$ cat src/rtl/sorter_v2_core.sv
// Streaming top-K MinHash sorter: keeps the K smallest signatures with their index tags.
// Optional SORTER_V2_DEDUP_EN drops inputs whose signature is already held.
module sorter_v2_core #(
    parameter int SIGNATURE_WIDTH = 32,
    parameter int INDEX_WIDTH     = 10,
    parameter int NUM_COMPARATORS = 8,
    parameter int LOG_COMPARATORS = 3
) (
    input  logic                       clock,
    input  logic                       reset_n,
    input  logic [SIGNATURE_WIDTH-1:0] signature_in,
    input  logic [INDEX_WIDTH-1:0]     index_in,
    output logic [INDEX_WIDTH-1:0]     indices_out [NUM_COMPARATORS-1:0]
);

    localparam int K  = NUM_COMPARATORS;
    localparam int PW = LOG_COMPARATORS + 1;

    typedef logic [SIGNATURE_WIDTH-1:0] sig_t;
    typedef logic [INDEX_WIDTH-1:0]     idx_t;

    logic [K-1:0] valid_q;
    logic [K-1:0] valid_d;
    sig_t         sig_q [K];
    sig_t         sig_d [K];
    idx_t         idx_q [K];
    idx_t         idx_d [K];

    logic [K-1:0]  le;
    logic [PW-1:0] pos;
    logic          dup;
    logic          hold;

    // Slots are sorted, so le is a thermometer and its popcount is the insert slot.
    always_comb begin
        le = '0;
        for (int i = 0; i < K; i++) begin
            le[i] = valid_q[i] && (sig_q[i] <= signature_in);
        end
    end

    always_comb begin
        pos = '0;
        for (int i = 0; i < K; i++) begin
            pos = pos + PW'(le[i]);
        end
    end

`ifdef SORTER_V2_DEDUP_EN
    always_comb begin
        dup = 1'b0;
        for (int i = 0; i < K; i++) begin
            if (valid_q[i] && (sig_q[i] == signature_in)) begin
                dup = 1'b1;
            end
        end
    end
`else
    assign dup = 1'b0;
`endif

    assign hold = (pos == PW'(K)) || dup;

    always_comb begin
        valid_d = valid_q;
        for (int i = 0; i < K; i++) begin
            sig_d[i] = sig_q[i];
            idx_d[i] = idx_q[i];
            if (!hold && (PW'(i) == pos)) begin
                valid_d[i] = 1'b1;
                sig_d[i]   = signature_in;
                idx_d[i]   = index_in;
            end
        end
        for (int i = 1; i < K; i++) begin
            if (!hold && (PW'(i) > pos)) begin
                valid_d[i] = valid_q[i-1];
                sig_d[i]   = sig_q[i-1];
                idx_d[i]   = idx_q[i-1];
            end
        end
    end

    always_ff @(posedge clock or negedge reset_n) begin
        if (!reset_n) begin
            valid_q <= '0;
            for (int i = 0; i < K; i++) begin
                sig_q[i] <= '1;
                idx_q[i] <= '0;
            end
        end else begin
            valid_q <= valid_d;
            for (int i = 0; i < K; i++) begin
                sig_q[i] <= sig_d[i];
                idx_q[i] <= idx_d[i];
            end
        end
    end

    always_comb begin
        for (int i = 0; i < K; i++) begin
            indices_out[i] = idx_q[i];
        end
    end

endmodule

$ cat config.mk
export PLATFORM = ihp-sg13g2
export DESIGN_NAME = sorter_v2_core
export DESIGN_NICKNAME = d
export VERILOG_FILES = /design/src/rtl/sorter_v2_core.sv
export SDC_FILE = /design/constraint.sdc
export NUM_CORES = 1
export LEC_CHECK = 0
export ABC_AREA = 1
export BUFFER_PORTS_ARGS = -buffer_cell sg13g2_buf_4
export CAP_MARGIN = 20
export CORE_ASPECT_RATIO = 0.6
export CORE_MARGIN = 18
export CORE_UTILIZATION = 30
export DETAILED_ROUTE_END_ITERATION = 12
export GPL_ROUTABILITY_DRIVEN = 0
export GPL_TIMING_DRIVEN = 1
export MAX_ROUTING_LAYER = Metal4
export PLACE_DENSITY_LB_ADDON = 0.25
export SLEW_MARGIN = 20
export SYNTH_ARGS = -nofsm -noshare
export SYNTH_HDL_FRONTEND = slang
export SYNTH_SLANG_ARGS = --single-unit
$ cat constraint.sdc
create_clock -name clock -period 3.06 [get_ports clock]
set_clock_uncertainty 0.15 [all_clocks]
set_input_delay 0.153 -clock clock [delete_from_list [all_inputs] [get_ports clock]]
set_output_delay 0.153 -clock clock [all_outputs]
set_load 0.01 [all_outputs]
==> results of run 1 <==
## synth_stat cells (10+ instances only)
cell,number
a22oi_1,66
nand4_1,17
buf_2,74
nand2_2,25
a221oi_1,13
dfrbpq_1,344
nor2b_1,19
buf_8,45
o21ai_1,287
nor4_1,12
nand2b_1,52
nor2_2,10
buf_1,55
nor2_1,375
inv_1,321
inv_2,17
a21oi_1,253
nand2_1,955
nand3b_1,13
buf_4,45
nor3_1,38
nand3_1,241
## worst paths after layout
| check | start | endpoint | slack (ns) | depth (start not counted) |
|---|---|---|---|---|
| max | sig_q[215]$_DFFE_PN1P_ | sig_q[93]$_DFFE_PN1P_ | -0.39 | 29 |
| min | signature_in[17] | sig_q[209]$_DFFE_PN1P_ | 0.06 | 5 |
| max reg2reg | sig_q[215]$_DFFE_PN1P_ | sig_q[93]$_DFFE_PN1P_ | -0.39 | 29 |
| min reg2reg | sig_q[37]$_DFFE_PN1P_ | sig_q[37]$_DFFE_PN1P_ | 0.14 | 2 |
| max in group asynchronous | reset_n | indices_out[16]$_DFFE_PN0P_ | 1.46 | 6 |
| min in group asynchronous | reset_n | indices_out[54]$_DFFE_PN0P_ | 0.47 | 3 |
## logic make-up (layout without fill, tap and decap cells)
logic type	count (synthesis)	count (layout)	share of synthesized area
compound gates	629	629	0.142
xor+xnor	10	10	0.00346
buf+inv	575	1422	0.120
flops	344	344	0.401
simple gates	1782	1782	0.334
## registers in the layout, indices dropped and copies added, names as in the netlist
register	cells
sig_q	256
valid_q	8
indices_out	80
## routing by layer
layer	track usage	wire [um]	up-vias
Metal2	0.168	51600	11201
Metal4	0.000319	1560	0
Metal1	-	-	12673
Metal5	-	0	-
Metal3	0.198	71200	267
## per-stage QoR
step | TNS [ns] | cell area (sq um)
final | -96.16 | 56500
after global routing | -165.96 | 56500
after CTS | -8.14 | 55100
after detailed placement | -95.75 | 49300
after global placement | -91.78 | 49200
after floorplan | 0 | 42000
## critical path: cells and delay by family, from the launching register on
kind / cells / cell delay (ns)
simple gates: 22 / 2.32
buf+inv: 6 / 0.57
compound gates: 1 / 0.12
flops: 1 / 0.19
## what timing repair did
item | CTS | global route
hold buffers | 28 | 0
gates resized for setup | 328 | 190
endpoints found under the hold margin | 30 | 0
gates cloned | 0 | 0
setup buffers | 57 | 26
pin swaps | 76 | 49
endpoints found under the setup margin | 343 | 344
## cell type report
class | count | share of cell area
sequential | 344 | 0.299
timing repair buffer | 1013 | 0.242
clock buffer | 57 | 0.0458
multi-input combinational | 2421 | 0.376
inverter | 352 | 0.0370
==> flow_summary.yaml, run 1 <==
worst_setup_path:
  crit_path_frequent_cell: "nand2_2"
  setup.worst_path.class: "reg2reg"
  critPathSlowestCell: "nand4_1"
  crit_required_ns: 3.08
  start_kind: "flop"
  cp_max_fo: 7
  cpPeakStageDelay_ns: 0.23
  crit_path_end_kind: "flop"
  cp.arrival_ns: 3.47
route:
  drt_iter0_drc: 1101
  vias: 24141
  drt-total-wl_um: 124000
  wl_per_cell_um: 29.7
  ant_nets: 0
  drc: 0
  drt_pass1_iterations: 6
  vias_per_cell: 5.77
yosys:
  yosys.area.top_type_share: 0.401
  ys_top_cells_by_area: "dfrbpq_1 40%, nand2_1 17%, nor2_1 6.5%, o21ai_1 6.2%, a21oi_1 5.5%"
  synth_nets: 3384
  yosysSeqAreaShare: 0.401
  synth_cells: 3340
  netlist_area_sq_um: 42000
  ys.flop_type: "dfrbpq_1"
  avgSynthCellArea_sq_um: 12.6
  synth_seq_cells: 344
  synth_largest_area_cell: "dfrbpq_1"
  ys_warn_count: 1
  synth.distinct_cells: 35
outcome:
  outcome: "finished with violations"
  violations: "negative setup slack"
cells_and_area:
  fillers: 8898
  layout_common_cells: "782 x nand2_1, 498 x buf_1, 337 x dfrbpq_1, 315 x inv_1, 305 x nor2_1"
  final_nets: 4228
  diodes: 0
  area_growth_pct: 34.5
  drive_gt1_frac: 0.221
  stdcell_count: 4187
  seqCellArea_sq_um: 16900
  multi_input_area_sq_um: 21200
  fin_util: 0.407
  layout_commonest_cell: "nand2_1"
timing:
  setup_ws_ns: -0.394
  hold_viol_final: 0
  fmax_ghz: 0.289
  slew_headroom: 0.864
  drv_fanout: 0
  whs_ns: 0.0599
  setup_violations: 344
  slew_viol_final: 0
  period_share: 1.13
  worstMarginPinSlew_ns: 0.341
  rsz0062_at_grt: "yes"
  fin_crit_ns: 3.45
global_route:
  grt_pass1_vias: 25939
  grt_pass1_wl_um: 184000
  grt_max_degree: 9
  antenna_found_initial: 0
  grt.overflow.total: 0
  grtUsageTotal: 0.128
placed_design:
  placedCellCount: 4027
  dp_hpwl_um: 98800
  place_ws_ns: -0.544
  port_buffers: 123
floorplan:
  tap-cell-count: 0
  num_io_pins: 124
  fp-row-count: 76
  initial_utilization: 0.303
  design.core.area_sq_um: 139000
  die_height_um: 326
  die_w_um: 519
  dieArea_sq_um: 169000
clocking:
  cts_buffers: 52
  clk_pin_slew_ns: 0.03
  cts.sinks: 344
  clock_path_buffers: 3
  root_buffer: "buf_16"
  htree_num_levels: 3
  insertion_delay_ns: 0.30
  cts_tree: "built"
min_path:
  hold_path.class: "in2reg"
job:
  cap_violations: 0
Power of run 1 is not shown: default switching activity piles up to over one toggle a cycle in this logic, so the estimate is an artifact.
==> inputs of run 2 (changes only) <==
--- a/config.mk
+++ b/config.mk
@@ -16,6 +16,7 @@
 export GPL_TIMING_DRIVEN = 1
 export MAX_ROUTING_LAYER = Metal4
 export PLACE_DENSITY_LB_ADDON = 0.25
+export REMOVE_ABC_BUFFERS = 1
 export SLEW_MARGIN = 20
 export SYNTH_ARGS = -nofsm -noshare
 export SYNTH_HDL_FRONTEND = slang
==> flow_summary.yaml, run 2 (synthesis gave the netlist of run 1 again) <==
outcome:
  outcome: "finished with violations"
  violations: "negative setup slack"
timing:
  slew_headroom: 0.818
  worstMarginPinSlew_ns: 0.455
  setup_ws_ns: -0.288
  fmax_ghz: 0.299
  setup_violations: 342
  hold_viol_final: 0
  period_share: 1.09
  drv_fanout: 0
  rsz0062_at_grt: "yes"
  fin_crit_ns: 3.35
  slew_viol_final: 0
route:
  drt_iter0_drc: 1069
  route.metal4.wl_um: 1840
  ant_nets: 0
  vias_per_cell: 5.70
  drt-total-wl_um: 127000
  metal2_length_um: 53900
  drc: 0
  vias: 24884
  metal3_length_um: 71200
  drt_pass1_iterations: 5
  wl_per_cell_um: 29.1
worst_setup_path:
  critPathSlowestCell: "nand3_1"
  crit_path_frequent_cell: "nand2_2"
  r2r_slack_ns: -0.29
  cp.arrival_ns: 3.37
  r2r_start: "sig_q[219]$_DFFE_PN1P_"
  crit_path_end_kind: "flop"
  cpPeakStageDelay_ns: 0.20
  crit_required_ns: 3.08
  timing.rr.end: "sig_q[71]$_DFFE_PN1P_"
  ff2ff_path_depth: 31
  start_kind: "flop"
  cp_max_fo: 7
  setup.worst_path.class: "reg2reg"
cells_and_area:
  diodes: 0
  drive_gt1_frac: 0.225
  multi_input_area_sq_um: 21300
  layout_commonest_cell: "nand2_1"
  stdcell_count: 4362
  regMostFlops: "sig_q"
  fin_util: 0.429
  fillers: 8585
  fin_area_sq_um: 59500
  seqCellArea_sq_um: 16900
  final_nets: 4403
  area_growth_pct: 41.8
  layout_common_cells: "863 x nand2_1, 605 x buf_1, 341 x dfrbpq_1, 320 x inv_1, 287 x o21ai_1"
  largest_reg_flops: 256
clocking:
  clock_path_buffers: 3
  cts.sinks: 344
  cts_tree: "built"
  root_buffer: "buf_16"
  htree_num_levels: 3
  cts_buffers: 52
  insertion_delay_ns: 0.29
  clk_pin_slew_ns: 0.03
floorplan:
  initial_utilization: 0.303
  fp-row-count: 76
  tap-cell-count: 0
  num_io_pins: 124
  design.core.area_sq_um: 139000
  dieArea_sq_um: 169000
  die_w_um: 519
  die_height_um: 326
placed_design:
  dp_hpwl_um: 101000
  placedCellCount: 4193
  placed_area_sq_um: 50100
  port_buffers: 123
  place_ws_ns: -0.374
global_route:
  grt.overflow.total: 0
  grtUsageTotal: 0.128
  antenna_found_initial: 0
  grt_pass1_wl_um: 183000
  grt_max_degree: 9
  grt_pass1_vias: 25975
min_path:
  min_from: "signature_in[28]"
  hold_path.class: "in2reg"
  holdPathEnd: "sig_q[252]$_DFFE_PN1P_"
  min_delay_path_depth: 5
job:
  cap_violations: 0
-- run 2: per-stage QoR --
step / hold slack [ns] / TNS (ns)
floorplan: 0.0752 / -990.28
global placement: 0.133 / -79.02
detailed placement: 0.135 / -86.18
CTS: 0.00413 / -30.52
global route: 0.0402 / -132.03
finish: 0.0669 / -60.82
-- run 2: layer usage --
layer	share of wire	track usage
Metal5	0	-
Metal3	0.56	0.196
Metal2	0.42	0.172
Metal4	0.015	0.000295
-- run 2: critical path, delay by kind of cell, from the launching register on --
kind                   cells  cell delay (ns)
AND/OR/NAND/NOR           19             1.59
buffers and inverters      9             0.90
AO/OA/AOI/OAI              2             0.28
flip-flops                 1             0.19
XOR/XNOR                   1             0.12
-- run 2: what timing repair did --
| action | in CTS | in global routing |
|---|---|---|
| endpoints found under the hold margin | 33 | 0 |
| setup endpoints to repair | 343 | 344 |
| resized for setup | 120 | 615 |
| setup buffers | 14 | 74 |
| pin swaps | 24 | 123 |
| hold buffers | 32 | 0 |
-- run 2: worst max path at each step --
stage / depth (start not counted) / start / endpoint
3_3_place_gp: 28 / signature_in[27] / sig_q[127]$_DFFE_PN1P_
2_1_floorplan: 23 / sig_q[243]$_DFFE_PN1P_ / sig_q[224]$_DFFE_PN1P_
3_5_place_dp: 28 / signature_in[27] / sig_q[127]$_DFFE_PN1P_
6_report: 31 / sig_q[219]$_DFFE_PN1P_ / sig_q[71]$_DFFE_PN1P_
5_1_grt: 31 / sig_q[219]$_DFFE_PN1P_ / sig_q[41]$_DFFE_PN1P_
4_1_cts: 29 / sig_q[159]$_DFFE_PN1P_ / sig_q[114]$_DFFE_PN1P_
-- run 2: final cells by class --
cell class,instances,share of cell area
multi-input cells,2421,0.358
flip-flops and latches,344,0.283
repair buffers,1188,0.280
clock buffers,57,0.0434
inverters,352,0.0355
Power of run 2 is left out for the same reason.
==> inputs of run 3 (changes only) <==
--- a/config.mk
+++ b/config.mk
@@ -5,7 +5,6 @@
 export SDC_FILE = /design/constraint.sdc
 export NUM_CORES = 1
 export LEC_CHECK = 0
-export ABC_AREA = 1
 export BUFFER_PORTS_ARGS = -buffer_cell sg13g2_buf_4
 export CAP_MARGIN = 20
 export CORE_ASPECT_RATIO = 0.6
==> flow_summary.yaml, run 3 <==
yosys:
  synth_largest_area_cell: "dfrbpq_1"
  ys.flop_type: "dfrbpq_1"
  netlist_area_sq_um: 42300
  synth_seq_cells: 344
  yosys.area.top_type_share: 0.399
  synthMostInstantiatedCell: "mux2_1"
  ys_top_cells_by_area: "dfrbpq_1 40%, mux2_1 16%, o21ai_1 3.8%, nor2_1 3.6%, nand2_1 3.1%"
  avgSynthCellArea_sq_um: 16.2
  synth_common_cells: "373 x mux2_1, 344 x dfrbpq_1, 208 x nor2_1"
  yosysSeqAreaShare: 0.399
  synth.distinct_cells: 34
  synth_cells: 2614
  ys_warn_count: 1
cells_and_area:
  fin_area_sq_um: 55400
  layout_common_cells: "498 x buf_1, 371 x mux2_1, 343 x dfrbpq_1, 175 x o21ai_1, 174 x nor2_1"
  layout_commonest_cell: "buf_1"
  diodes: 0
  area_growth_pct: 31.0
  regMostFlops: "sig_q"
  fillers: 8439
  drive_gt1_frac: 0.188
  final_nets: 3356
  largest_reg_flops: 256
worst_setup_path:
  cp.arrival_ns: 3.54
  cp_max_fo: 8
  timing.rr.end: "sig_q[26]$_DFFE_PN1P_"
  start_kind: "input port"
  setup.worst_path.class: "in2reg"
  crit_required_ns: 3.08
  r2r_slack_ns: -0.38
  r2r_start: "sig_q[21]$_DFFE_PN1P_"
  ff2ff_path_depth: 21
  crit_path_end_kind: "flop"
timing:
  hold_viol_final: 0
  setup_ws_ns: -0.460
  drv_fanout: 0
  fin_crit_ns: 3.52
  rsz0062_at_grt: "yes"
  slew_viol_final: 0
  worstMarginPinSlew_ns: 0.398
  slew_headroom: 0.841
  fmax_ghz: 0.284
  setup_violations: 344
  period_share: 1.15
placed_design:
  dp_hpwl_um: 89000
  placed_area_sq_um: 47900
  port_buffers: 123
clocking:
  cts_tree: "built"
  clock_path_buffers: 3
  root_buffer: "buf_16"
  cts_buffers: 52
  htree_num_levels: 3
  cts.sinks: 344
  insertion_delay_ns: 0.29
  clk_pin_slew_ns: 0.03
route:
  ant_nets: 0
  drc: 0
  drt-total-wl_um: 111000
  drt_pass1_iterations: 4
  drt_iter0_drc: 847
  wl_per_cell_um: 33.5
  vias: 20466
  vias_per_cell: 6.17
min_path:
  holdPathEnd: "sig_q[249]$_DFFE_PN1P_"
  hold_path.class: "in2reg"
  min_delay_path_depth: 3
  min_from: "signature_in[25]"
floorplan:
  initial_utilization: 0.304
  dieArea_sq_um: 170000
  tap-cell-count: 0
  fp-row-count: 76
  die_height_um: 327
  die_w_um: 521
  num_io_pins: 124
  design.core.area_sq_um: 139000
global_route:
  grt_pass1_wl_um: 164000
  grt_max_degree: 9
  grtUsageTotal: 0.114
  antenna_found_initial: 0
  grt.overflow.total: 0
  grt_pass1_vias: 22060
outcome:
  outcome: "finished with violations"
  violations: "negative setup slack"
job:
  cap_violations: 0
==> run 3: changes by cell type after synthesis, moves of 38 or more <==
cell,before,now
a221oi_1,13,81
nand2b_1,52,14
o21ai_1,287,175
inv_1,321,164
or2_1,1,47
and2_1,8,54
a21oi_1,253,111
xnor2_1,9,84
xor2_1,1,77
mux2_1,0,373
nand3_1,241,57
buf_1,55,150
nor2_1,375,208
nand2_1,955,181
==> run 3: cell type report <==
type                    instances  area [sq um]  share of cell area
multi-input cells            1765         21100               0.382
clock buffers                  57          2590              0.0467
flip-flops and latches        344         16900               0.304
inverters                     164           893              0.0161
repair buffers                985         13900               0.251
==> run 3: worst max-delay path: stages <==
cell	delay, ns
buf_4	0.07
buf_1	0.14
buf_2	0.16
buf_1	0.18
buf_1	0.17
or2_1	0.11
o21ai_1	0.07
nor4_1	0.37
buf_2	0.20
and4_1	0.20
a21oi_1	0.09
a221oi_1	0.19
buf_2	0.15
xnor2_1	0.14
xnor2_1	0.16
buf_2	0.13
buf_1	0.10
o21ai_1	0.11
nand3_1	0.14
buf_4	0.14
buf_16	0.09
mux2_1	0.13
mux2_1	0.12
==> run 3: kinds of logic (layout without fill, tap and decap cells) <==
family                    count (synthesis)  count (layout)  synth area share
DFF                                     344             344             0.399
and+or+nand+nor                         767             767             0.159
buffers and inverters                   505            1206             0.112
AOI/OAI and AO/OA                       464             464             0.115
xor gates and xnor gates                161             161            0.0553
muxes                                   373             373             0.160
==> run 3: timing repair <==
item	CTS	global route
endpoints found under the setup margin	344	344
hold endpoints to repair	104	0
pin swaps	57	55
gates resized for setup	249	163
setup buffers	67	28
hold buffers	36	0
==> run 3: per-stage QoR <==
step            util  cells  setup TNS, ns  setup slack [ns]  hold slack, ns
2_1_floorplan      -   2273        -632.76             -3.48          0.0752
4_1_cts        0.388   3304        -119.32            -0.439         0.00198
3_3_place_gp   0.344   3158        -198.23            -0.671           0.142
3_5_place_dp   0.344   3158        -218.28            -0.760           0.146
6_report       0.398   3315        -121.30            -0.460          0.0572
5_1_grt        0.398   3315        -204.61            -0.692          0.0155
==> run 3: layer usage <==
layer,global-route usage,wire [um],vias to the layer above
Metal1,-,-,10604
Metal2,0.166,49900,9531
Metal3,0.163,59500,331
Metal4,0.000220,1760,0
Metal5,-,0,-
==> run 3: worst max path at each step <==
| stage | start | to |
|---|---|---|
| floorplan | sig_q[203]$_DFFE_PN1P_ | indices_out[20]$_DFFE_PN0P_ |
| global placement | signature_in[27] | sig_q[26]$_DFFE_PN1P_ |
| detailed placement | signature_in[27] | sig_q[26]$_DFFE_PN1P_ |
| CTS | sig_q[253]$_DFFE_PN1P_ | sig_q[62]$_DFFE_PN1P_ |
| global route | sig_q[252]$_DFFE_PN1P_ | sig_q[62]$_DFFE_PN1P_ |
| finish | signature_in[27] | sig_q[26]$_DFFE_PN1P_ |
Power of run 3 is left out for the same reason.
